--- src/rtl/instr_mem_ctrl.sv ---
// rtl/instr_mem_ctrl.sv - instruction memory with fetch handshake, load port and boot-clear
module instr_mem_ctrl #(
    parameter int              DATA_W         = 16,
    parameter int              DEPTH          = 16,
    parameter int              PC_W           = 4,
    parameter logic [DATA_W-1:0] NOP_WORD     = '0,
    parameter bit              CLEAR_ON_RESET = 1'b1
) (
    input  logic              clk,
    input  logic              reset,
    input  logic              fetch_req,
    input  logic [PC_W-1:0]   fetch_pc,
    output logic              fetch_ready,
    output logic              instr_valid,
    output logic [DATA_W-1:0] instr_opcode,
    output logic [PC_W-1:0]   instr_pc,
    output logic              instr_err,
    input  logic              instr_ack,
    input  logic              flush,
    input  logic              load_en,
    input  logic [PC_W-1:0]   load_addr,
    input  logic [DATA_W-1:0] load_data,
    output logic              load_err,
    output logic              busy
);

    localparam int              AW        = (DEPTH > 1) ? $clog2(DEPTH) : 1;
    localparam logic [PC_W:0]   DEPTH_X   = (PC_W+1)'(DEPTH);
    localparam logic [PC_W-1:0] LAST_ADDR = PC_W'(DEPTH - 1);

    typedef enum logic {
        ST_CLEAR = 1'b0,
        ST_RUN   = 1'b1
    } state_t;

    state_t              state;
    state_t              state_n;
    logic [PC_W-1:0]     clr_cnt;
    logic [DATA_W-1:0]   mem [DEPTH];

    logic                fetch_in_range;
    logic                load_in_range;
    logic                accept;
    logic                load_we;
    logic                load_hit;
    logic [DATA_W-1:0]   rd_word;

    always_ff @(posedge clk or negedge reset) begin
        if (!reset) begin
            state <= CLEAR_ON_RESET ? ST_CLEAR : ST_RUN;
        end else begin
            state <= state_n;
        end
    end

    always_comb begin
        state_n = state;
        case (state)
            ST_CLEAR: if (clr_cnt == LAST_ADDR) state_n = ST_RUN;
            ST_RUN:   state_n = ST_RUN;
            default:  state_n = ST_RUN;
        endcase
    end

    always_comb begin
        busy        = 1'b0;
        fetch_ready = 1'b0;
        case (state)
            ST_CLEAR: busy = 1'b1;
            ST_RUN:   fetch_ready = !instr_valid || instr_ack;
            default:  fetch_ready = 1'b0;
        endcase
    end

    // Counter parks at the last address once the sweep is done.
    always_ff @(posedge clk or negedge reset) begin
        if (!reset) begin
            clr_cnt <= '0;
        end else if (state == ST_CLEAR && clr_cnt != LAST_ADDR) begin
            clr_cnt <= clr_cnt + 1'b1;
        end
    end

    assign fetch_in_range = {1'b0, fetch_pc}  < DEPTH_X;
    assign load_in_range  = {1'b0, load_addr} < DEPTH_X;
    assign accept         = fetch_req && fetch_ready && !flush;
    assign load_we        = (state == ST_RUN) && load_en && load_in_range;
    assign load_hit       = load_we && (load_addr == fetch_pc);

    always_ff @(posedge clk) begin
        if (state == ST_CLEAR) begin
            mem[clr_cnt[AW-1:0]] <= NOP_WORD;
        end else if (load_we) begin
            mem[load_addr[AW-1:0]] <= load_data;
        end
    end

    // Same-cycle load to the fetched address bypasses the array.
    always_comb begin
        rd_word = NOP_WORD;
        if (fetch_in_range) begin
            rd_word = load_hit ? load_data : mem[fetch_pc[AW-1:0]];
        end
    end

    always_ff @(posedge clk or negedge reset) begin
        if (!reset) begin
            instr_valid  <= 1'b0;
            instr_opcode <= NOP_WORD;
            instr_pc     <= '0;
            instr_err    <= 1'b0;
        end else if (flush) begin
            instr_valid  <= 1'b0;
        end else if (accept) begin
            instr_valid  <= 1'b1;
            instr_opcode <= rd_word;
            instr_pc     <= fetch_pc;
            instr_err    <= !fetch_in_range;
        end else if (instr_ack) begin
            instr_valid  <= 1'b0;
        end
    end

    always_ff @(posedge clk or negedge reset) begin
        if (!reset) begin
            load_err <= 1'b0;
        end else if (state == ST_RUN && load_en && !load_in_range) begin
            load_err <= 1'b1;
        end
    end

endmodule

--- config.mk ---
export PLATFORM = asap7
export DESIGN_NAME = instr_mem_ctrl
export DESIGN_NICKNAME = d
export VERILOG_FILES = /design/src/rtl/instr_mem_ctrl.sv
export SDC_FILE = /design/constraint.sdc
export NUM_CORES = 1
export LEC_CHECK = 0
export ABC_AREA = 1
export BUFFER_PORTS_ARGS = -buffer_cell BUFx2_ASAP7_75t_R
export CAP_MARGIN = 10
export CORE_MARGIN = 3
export CORE_UTILIZATION = 27
export CORNER = BC
export CTS_CLUSTER_DIAMETER = 40
export DETAILED_ROUTE_END_ITERATION = 12
export PLACE_DENSITY_LB_ADDON = 0.05
export SLEW_MARGIN = 20
export SYNTH_ARGS = -nofsm -noshare
export SYNTH_HDL_FRONTEND = slang
export SYNTH_SLANG_ARGS = --single-unit
--- constraint.sdc ---
# times in ps, capacitances in fF
create_clock -name clk -period 450 [get_ports clk]
set_clock_uncertainty 5 [all_clocks]
set_input_delay 90 -clock clk [delete_from_list [all_inputs] [get_ports clk]]
set_output_delay 90 -clock clk [all_outputs]
set_load 2 [all_outputs]
==> results of run 1 <==
==> state kept, by name, summed over array words and instances, names as in the netlist <==
signal / count
instr_pc: 4
mem: 256
clr_cnt: 4
instr_opcode: 16
instr_valid: 1
state: 1
==> kinds of logic (layout without fill, tap and decap cells) <==
logic type                after synthesis  after routing
xor gates and xnor gates                6              6
AOI/OAI and AO/OA                     615            615
other                                   2             28
DFF                                   282            282
and+or+nand+nor                       456            456
buffers and inverters                 266            250
==> worst max-delay path by stage <==
stage	end	cells past startpoint	slack, ps	from
finish	mem[7][0]	10	130	state
global route	mem[7][1]	10	116	state
CTS	mem[7][1]	10	133	state
detailed placement	mem[7][1]	11	88	load_en
global placement	mem[7][1]	11	89	load_en
floorplan	instr_opcode[13]	10	190	fetch_pc[1]
==> synthesized netlist by cell type (all sizes together) <==
library cell  instances  area [µm²]
NAND2               292        26.9
DFFHQN              256        74.6
OA21                231        23.6
AO21                180        15.9
INV                 137        6.23
BUF                 129        11.4
NOR2                111        10.0
AOI21               108        12.6
OAI21                95        11.1
AND2                 27        2.48
DFFASRHQN            26        9.86
AND3                 22        2.39
XOR2                  6        1.02
NAND3                 3       0.612
NOR3                  1       0.160
OA22                  1       0.146
TIEHI                 1      0.0437
TIELO                 1      0.0437
==> power groups by stage <==
stage                     registers, W  clock network (W)  logic [W]
after floorplan                0.00136                  0   0.000566
after detailed placement       0.00136                  0   0.000640
after global routing           0.00135           0.000802   0.000674
final                          0.00134           0.000760   0.000636
after global placement         0.00137                  0   0.000640
after CTS                      0.00134           0.000777   0.000644
==> metrics by stage <==
step,worst slack (ps),utilization [%],cells
3_3_place_gp,89.1,27.9,1864
3_5_place_dp,88.4,27.9,1864
6_report,130,28.8,1893
4_1_cts,133,28.8,1893
2_1_floorplan,190,-,1653
5_1_grt,116,28.8,1893
==> layer usage <==
| metal | track usage (%) | part of all wire (%) | vias to the layer above |
|---|---|---|---|
| M1 | - | - | 5229 |
| M7 | 0 | 0 | - |
| M4 | 0.830 | 3.7 | 46 |
| M3 | 11.4 | 47 | 321 |
| M2 | 14.4 | 47 | 7741 |
| M6 | 0 | 0 | 0 |
| M5 | 0.777 | 1.5 | 0 |
==> cell type report <==
class,instances,area [µm²],share of cell area [%]
Multi-Input combinational cell,1077,107,48.5
Tap cell,256,7.46,3.39
Inverter,137,6.25,2.84
Sequential cell,282,84.5,38.4
Clock inverter,4,0.306,0.139
Clock buffer,25,6.43,2.92
Tie cell,28,1.22,0.557
Timing Repair Buffer,84,7.01,3.19
==> flow_summary.yaml, run 1 <==
status:
  status: "completed"
route:
  postRouteAntennaNets: 0
  num_vias: 13337
  drcViolationCount: 0
  dr_wl_m3_mm: 2.62
  dr_wl_m4_um: 206
  post_drt_wl_per_cell_um: 2.92
  drt_first_iter_violations: 149
  wl_m2_mm: 2.62
  via_per_inst: 7.05
  drtPass1Iterations: 3
  finalWirelength_mm: 5.53
cts:
  h-tree-depth: 1
  cts_sinks: 282
  cts_buffers: 18
  cts_setup_buffers: 0
  cts_hold_buf: 0
  clkTransAtPathRegs_ps: 15
  cts_tree: "built"
  cts_resized: 0
  clk_path_buf_depth: 3
  cts_root_buffer: "BUFx8"
  clk_latency_ps: 69
floorplan:
  core-area_um2: 764
  initial_core_util_pct: 27.4
  dieArea_um2: 1140
  io_pins: 55
  rows: 102
  chipHeight_um: 33.8
  die_w_um: 33.8
layout:
  drive_gt1_share_pct: 25.8
  fill_cells: 3533
  stdcell_area_um2: 220
  areaGrowthSynthToFinish_pct: 5.23
  final_nets: 1658
  layout_commonest_cell: "NAND2x1"
  final_cell_mix: "269 x NAND2x1, 256 x DFFHQNx1, 231 x OA21x2, 172 x AO21x1, 129 x INVx1"
  antenna_cells: 0
setup_path:
  cp_top_family: "simple AND/OR/NAND/NOR gates"
  critical_path_class: "reg -> reg"
  reg2reg_slack_ps: 130
  required_ps: 502
  crit_buf_inv: 3
  cpMostUsedCell: "NAND2x2"
  crit_slowest_cell: "DFFASRHQNx1"
  worstPathMaxFanout: 22
  r2r_start: "state"
  worstPathCellList: "INVx8 > NAND2x2 > NAND2x1 > NAND2x2 > INVx3 > AND3x4 > NAND2x2 > BUFx3 > NAND2x1 > OA21x2"
  cp.arrival_ps: 372
  crit_path_max_incr_delay_ps: 79
  reg2reg_depth: 10
  crit_path_start_kind: "flip-flop"
  end_kind: "flip-flop"
  reg2reg_to: "mem[7][0]"
power:
  peakVddDrop_mv: 3.93
  clock_power_share_pct: 27.8
  internal-power_w: 0.00195
  leakage_nw: 126
  p_sw_share_pct: 28.7
  switchingPower_w: 0.000784
  power.total_w: 0.00273
  powerDensity_nw_per_um2: 12400
  seqPwrFrac_pct: 48.9
  power_frac_comb_pct: 23.3
timing:
  max_slew_margin_pct: 50.1
  rsz0062_at_grt: "no"
  finalSetupTns_ps: 0
  drv_slew: 0
  timing.fmax_ghz: 3.12
  worst_pin_slew_ps: 160
  setup_viol: 0
  fin_crit_ps: 320
  finalCritPeriodShare_pct: 71.2
  final_hold_viol_count: 0
  fin_hold_ws_ps: 27.5
yosys:
  syn_area_um2: 209
  synth-simple-area-share_pct: 20.3
  synthAdderAreaFrac_pct: 0
  synth_comb_area_leader: "compound AO/OA/AOI/OAI gates"
  ys_ff_latch: 282
  ys.warnings.count: 1
  syn_avg_cell_area_um2: 0.129
  ys_types: 35
  synth_compound_area_share_pct: 30.3
  ys_seq_area_share_pct: 40.4
  syn_inst: 1627
  synth_xor_area_share_pct: 0.488
place:
  dpl-instance-area_um2: 213
  port_buffers: 52
  dp.final_hpwl_mm: 3.51
  place_congestion: 0.534
grt:
  grt_pass1_wl_mm: 7.98
  grt_max_degree: 57
  grt_overflow: 0
  grt_pass1_vias: 11941
  grt_use_total_pct: 5.69
flow_run:
  maxCapViolCount: 0
hold_path:
  hp-class: "in -> async"
No activity file was read; power rests on OpenSTA's default activity.
==> inputs of run 2 (changes only) <==
--- a/config.mk
+++ b/config.mk
@@ -5,7 +5,7 @@
 export SDC_FILE = /design/constraint.sdc
 export NUM_CORES = 1
 export LEC_CHECK = 0
-export ABC_AREA = 1
+export ABC_AREA = 0
 export BUFFER_PORTS_ARGS = -buffer_cell BUFx2_ASAP7_75t_R
 export CAP_MARGIN = 10
 export CORE_MARGIN = 3
==> constraint.sdc (replaced) <==
# times in ps, capacitances in fF
create_clock -name clk -period 300 [get_ports clk]
set_clock_uncertainty 5 [all_clocks]
set_input_delay 60 -clock clk [delete_from_list [all_inputs] [get_ports clk]]
set_output_delay 60 -clock clk [all_outputs]
set_load 2 [all_outputs]
==> run 2 against run 1 <==
Compared with the run above:
- final cell count decreased by 1.7%
- sequential cell count unchanged
- synthesized cell count decreased by 3.8%
- synthesized area decreased by 4.2%
- die area decreased by 3.5%
- first-iteration DRC count increased by 76%
- utilization increased by 1.0 points
- worst hold slack got worse by 22 ps
- critical path type unchanged
- critical endpoint is now instr_opcode[11]
==> flow_summary.yaml, run 2 <==
status:
  status: "completed"
yosys:
  ys_types: 35
  post-synth-top-count-cell: "NAND2x1"
  ys.warnings.count: 1
  ys_ff_latch: 282
  synth_common_cells: "280 x NAND2x1, 256 x DFFHQNx1, 186 x OA21x2, 147 x INVx1, 139 x AO21x1"
  synth_area_leaders: "DFFHQNx1 37%, NAND2x1 12%, OA21x2 9.5%"
  netlist.area_leader.share_pct: 37.3
  syn_area_um2: 200
  syn_inst: 1565
  ys_async_sr_fraction_pct: 9.22
  synth_top_flop_cell: "DFFHQNx1"
  syn_avg_cell_area_um2: 0.128
  yosysTopAreaCell: "DFFHQNx1"
  ys_seq_area_share_pct: 42.2
cts:
  cts_resized: 0
  cts_buffers: 18
  cts_sinks: 282
  cts_setup_buffers: 0
  h-tree-depth: 1
  clk_latency_ps: 71
  clkTransAtPathRegs_ps: 14
  cts_root_buffer: "BUFx8"
  cts_tree: "built"
  clk_path_buf_depth: 3
route:
  finalWirelength_mm: 5.95
  post_drt_wl_per_cell_um: 3.20
  drcViolationCount: 0
  drt_first_iter_violations: 262
  postRouteAntennaNets: 0
  num_vias: 14111
  via_per_inst: 7.58
  drtPass1Iterations: 4
timing:
  worst_pin_slew_ps: 118
  drv_slew: 0
  max_slew_margin_pct: 63.0
  fin_hold_ws_ps: 5.53
  timing.fmax_ghz: 3.72
  finalCritPeriodShare_pct: 89.7
  finalSetupTns_ps: 0
  final_hold_viol_count: 0
  setup_viol: 0
  rsz0062_at_grt: "no"
  fin_crit_ps: 269
setup_path:
  required_ps: 346
  critical_path_class: "reg -> reg"
  worstPathMaxFanout: 35
  crit_path_start_kind: "flip-flop"
  end_kind: "flip-flop"
  cp.arrival_ps: 315
layout:
  fill_cells: 3313
  final_nets: 1631
  final_cell_mix: "280 x NAND2x1, 256 x DFFHQNx1, 186 x OA21x2, 148 x INVx1, 139 x AO21x1"
  drive_gt1_share_pct: 30.3
  antenna_cells: 0
  layout_commonest_cell: "NAND2x1"
  areaGrowthSynthToFinish_pct: 8.12
  largest_register_ffs: 256
  fin_util_pct: 29.8
floorplan:
  dieArea_um2: 1100
  core-area_um2: 726
  die_w_um: 33.2
  initial_core_util_pct: 27.6
  io_pins: 55
  chipHeight_um: 33.2
  rows: 99
power:
  powerDensity_nw_per_um2: 18700
  peakVddDrop_mv: 6.60
  leakage_nw: 135
hold_path:
  hp-class: "in -> reg"
grt:
  gr-usage-m4_pct: 1.35
  m3_usage_pct: 12.4
  busiest_layer: "M2"
  grt_use_total_pct: 6.22
  grt_overflow: 0
  grt_max_degree: 46
  grt_util_m2_pct: 15.1
  grt_pass1_vias: 12539
  grt_pass1_wl_mm: 8.43
place:
  place_congestion: 0.556
  port_buffers: 52
  dp.final_hpwl_mm: 3.90
flow_run:
  maxCapViolCount: 0
run 2: final cells by class:
class,instances,area (µm²),share of cell area [%]
Clock buffer,28,7.17,3.31
Clock inverter,4,0.262,0.121
Inverter,149,6.65,3.07
Multi-Input combinational cell,992,97.5,45.0
Sequential cell,282,84.5,39.0
Tap cell,248,7.23,3.34
Tie cell,28,1.22,0.566
Timing Repair Buffer,130,12.0,5.53
run 2: critical path, stage by stage (launching register included):
cell	delay [ps]
DFFASRHQNx1	61
INVx8	21
AND4x1	28
OR4x1	14
AND4x2	45
NOR2x1	15
BUFx3	25
AOI221x1	16
run 2: kinds of logic (layout without fill, tap and decap cells):
family                    after synthesis  in the layout  share of synthesized area, %
xor gates and xnor gates                1              1                        0.0801
DFF                                   282            282                          42.2
buffers and inverters                 289            311                          9.07
other                                   2             28                        0.0437
AOI/OAI and AO/OA                     492            492                          26.5
and+or+nand+nor                       499            499                          22.1
run 2: per-stage QoR:
| step | total power [W] | cells | cell area, µm² | setup slack [ps] |
|---|---|---|---|---|
| 3_5_place_dp | 0.00289 | 1828 | 209 | 14.6 |
| 3_3_place_gp | 0.00289 | 1828 | 209 | 15.8 |
| 6_report | 0.00406 | 1861 | 217 | 31.0 |
| 4_1_cts | 0.00409 | 1861 | 217 | 34.3 |
| 5_1_grt | 0.00418 | 1861 | 217 | 24.2 |
| 2_1_floorplan | 0.00274 | 1591 | 201 | 68.3 |
run 2: report_power, final:
| group | switching (W) | internal, W | total [W] |
|---|---|---|---|
| logic | 0.000388 | 0.000488 | 0.000877 |
| registers | 0.000173 | 0.00179 | 0.00196 |
| clock network | 0.000550 | 0.000667 | 0.00122 |
run 2: final timing paths:
| check | slack [ps] | to | depth (start not counted) | from |
|---|---|---|---|---|
| worst max-delay path | 31 | instr_opcode[11] | 7 | state |
| worst min-delay path | 6 | instr_valid | 3 | flush |
| worst max register to register | 31 | instr_opcode[11] | 7 | state |
| worst min register to register | 40 | mem[5][1] | 2 | mem[5][1] |
| max in group asynchronous | 246 | instr_opcode[9] | 2 | reset |
| min in group asynchronous | 13 | instr_opcode[6] | 2 | reset |
run 2: timing repair:
item	in CTS	in global routing
hold endpoints to repair	1	0
endpoints found under the setup margin	0	0
hold buffers	1	0
run 2: per-layer routing:
layer	share of wire [%]	wire, µm
M4	5.2	311
M3	47	2790
M6	0	0
M5	2.8	164
M2	45	2690
M7	0	0
==> inputs of run 3 (changes only) <==
==> constraint.sdc (replaced) <==
# times in ps, capacitances in fF
create_clock -name clk -period 259 [get_ports clk]
set_clock_uncertainty 5 [all_clocks]
set_input_delay 51.8 -clock clk [delete_from_list [all_inputs] [get_ports clk]]
set_output_delay 51.8 -clock clk [all_outputs]
set_load 2 [all_outputs]
==> run 3 against run 2 <==
Compared with the run above:
- worst hold slack worse by 5.2 ps
- first-iteration DRC count fell by 22%
- fmax rose by 6.7%
- critical path type unchanged
- largest cell class unchanged
==> flow_summary.yaml, run 3 (synthesis gave the netlist of run 2 again) <==
setup_path:
  cpMostUsedCell: "BUFx6f"
  crit_slowest_cell: "DFFASRHQNx1"
  crit_path_start_kind: "flip-flop"
  cp_top_family: "buffers and inverters"
  cp.depth: 8
  worstPathMaxFanout: 32
  crit_path_max_incr_delay_ps: 61
  crit_end: "mem[13][0]"
  r2r_start: "state"
  reg2reg_to: "mem[13][0]"
  reg2reg_slack_ps: 7
  reg2reg_depth: 8
  crit_buf_inv: 3
  critical_path_class: "reg -> reg"
  startpoint: "state"
  worstPathCellList: "BUFx6f > AND3x1 > AO21x1 > BUFx3 > NAND2x2 > BUFx6f > NAND2x1 > OA21x2"
  end_kind: "flip-flop"
  cp.arrival_ps: 307
  required_ps: 314
route:
  post_drt_wl_per_cell_um: 3.08
  num_vias: 13988
  postRouteAntennaNets: 0
  drt_first_iter_violations: 205
  drcViolationCount: 0
  via_per_inst: 7.40
  finalWirelength_mm: 5.83
  drtPass1Iterations: 4
floorplan:
  chipHeight_um: 33.2
  core-area_um2: 726
  initial_core_util_pct: 27.6
  rows: 99
  io_pins: 55
  dieArea_um2: 1100
  die_w_um: 33.2
timing:
  max_slew_margin_pct: 62.2
  finalSetupTns_ps: 0
  rsz0062_at_grt: "no"
  fin_crit_ps: 252
  worst_pin_slew_ps: 121
  finalCritPeriodShare_pct: 97.3
  timing.fmax_ghz: 3.97
  fin_ws_ps: 6.89
  setup_viol: 0
  drv_slew: 0
  final_hold_viol_count: 0
place:
  preCtsSetupSlack_ps: 4.09
  dp_cells: 1855
  dpl-instance-area_um2: 212
  dp.final_hpwl_mm: 4.06
  port_buffers: 52
  place_congestion: 0.546
cts:
  cts_setup_buffers: 0
  cts_tree: "built"
  cts_sinks: 282
  h-tree-depth: 1
  cts_buffers: 18
  clk_path_buf_depth: 3
  cts_hold_buf: 3
  cts_resized: 0
  clkTransAtPathRegs_ps: 17
  cts_root_buffer: "BUFx8"
  clk_latency_ps: 67
grt:
  gr-usage-m4_pct: 1.08
  grt_pass1_wl_mm: 8.32
  m3_usage_pct: 12.4
  grt_pass1_vias: 12459
  grt_overflow: 0
  grt_use_total_pct: 6.10
  grt_max_degree: 40
  grt_util_m2_pct: 15.0
  busiest_layer: "M2"
layout:
  stdcell_area_um2: 220
  antenna_cells: 0
  drive_gt1_share_pct: 31.6
  final_nets: 1660
  layout_commonest_cell: "NAND2x1"
  final_cell_mix: "280 x NAND2x1, 256 x DFFHQNx1, 186 x OA21x2, 147 x INVx1, 139 x AO21x1"
  regArea_um2: 84.5
  fill_cells: 3414
  areaGrowthSynthToFinish_pct: 9.91
  multiInputGateArea_um2: 97.5
  final_cells: 1890
  largest_register_ffs: 256
power:
  powerDensity_nw_per_um2: 21500
  leakage_nw: 139
  peakVddDrop_mv: 8.46
  power.total_w: 0.00474
status:
  status: "completed"
hold_path:
  hp-class: "in -> async"
flow_run:
  maxCapViolCount: 0
## run 3: cell count changes in the layout (fill, tap and decap cells not counted), sizes merged
cell  delta
BUF     +31
INV      -2
## run 3: layout make-up
type	count	area share [%]
inverter	149	3.02
timing repair buffer	159	6.95
multi-input combinational	992	44.3
clock buffer	30	3.42
tie	28	0.556
sequential	282	38.4
tap	248	3.29
clock inverter	2	0.0729
## run 3: worst min path at each step
| stage | from | cells past startpoint | slack [ps] | endpoint |
|---|---|---|---|---|
| final | reset | 2 | 0.3 | instr_pc[1] |
| after global routing | reset | 2 | 0.03 | instr_pc[1] |
| after CTS | reset | 2 | 2 | instr_pc[1] |
| after detailed placement | mem[11][3] | 2 | 39 | mem[11][3] |
| after global placement | mem[7][9] | 2 | 40 | mem[7][9] |
| after floorplan | reset | 0 | 30 | clr_cnt[0] |
## run 3: routing by layer
layer	routed length, µm	share of wire (%)
M2	2670	46
M3	2780	48
M4	251	4.3
M5	125	2.1
M6	0	0
M7	0	0
## run 3: report_power, final
group          internal [W]  total (W)  switching (W)
clock              0.000807    0.00144       0.000632
combinational      0.000577    0.00103       0.000452
sequential          0.00207    0.00228       0.000202
total               0.00346    0.00474        0.00129
## run 3: worst register-to-register path, stage by stage (launching register included)
cell         delay, ps
DFFASRHQNx1         61
BUFx6f              25
AND3x1              23
AO21x1              25
BUFx3               24
NAND2x2              7
BUFx6f              22
NAND2x1             35
OA21x2              17
## run 3: per-stage QoR
| step | utilization [%] | hold WS [ps] |
|---|---|---|
| detailed placement | 29.2 | 39.3 |
| global placement | 29.2 | 39.6 |
| finish | 30.3 | 0.284 |
| floorplan | - | 29.9 |
| CTS | 30.3 | 2.50 |
| global route | 30.3 | 0.0286 |
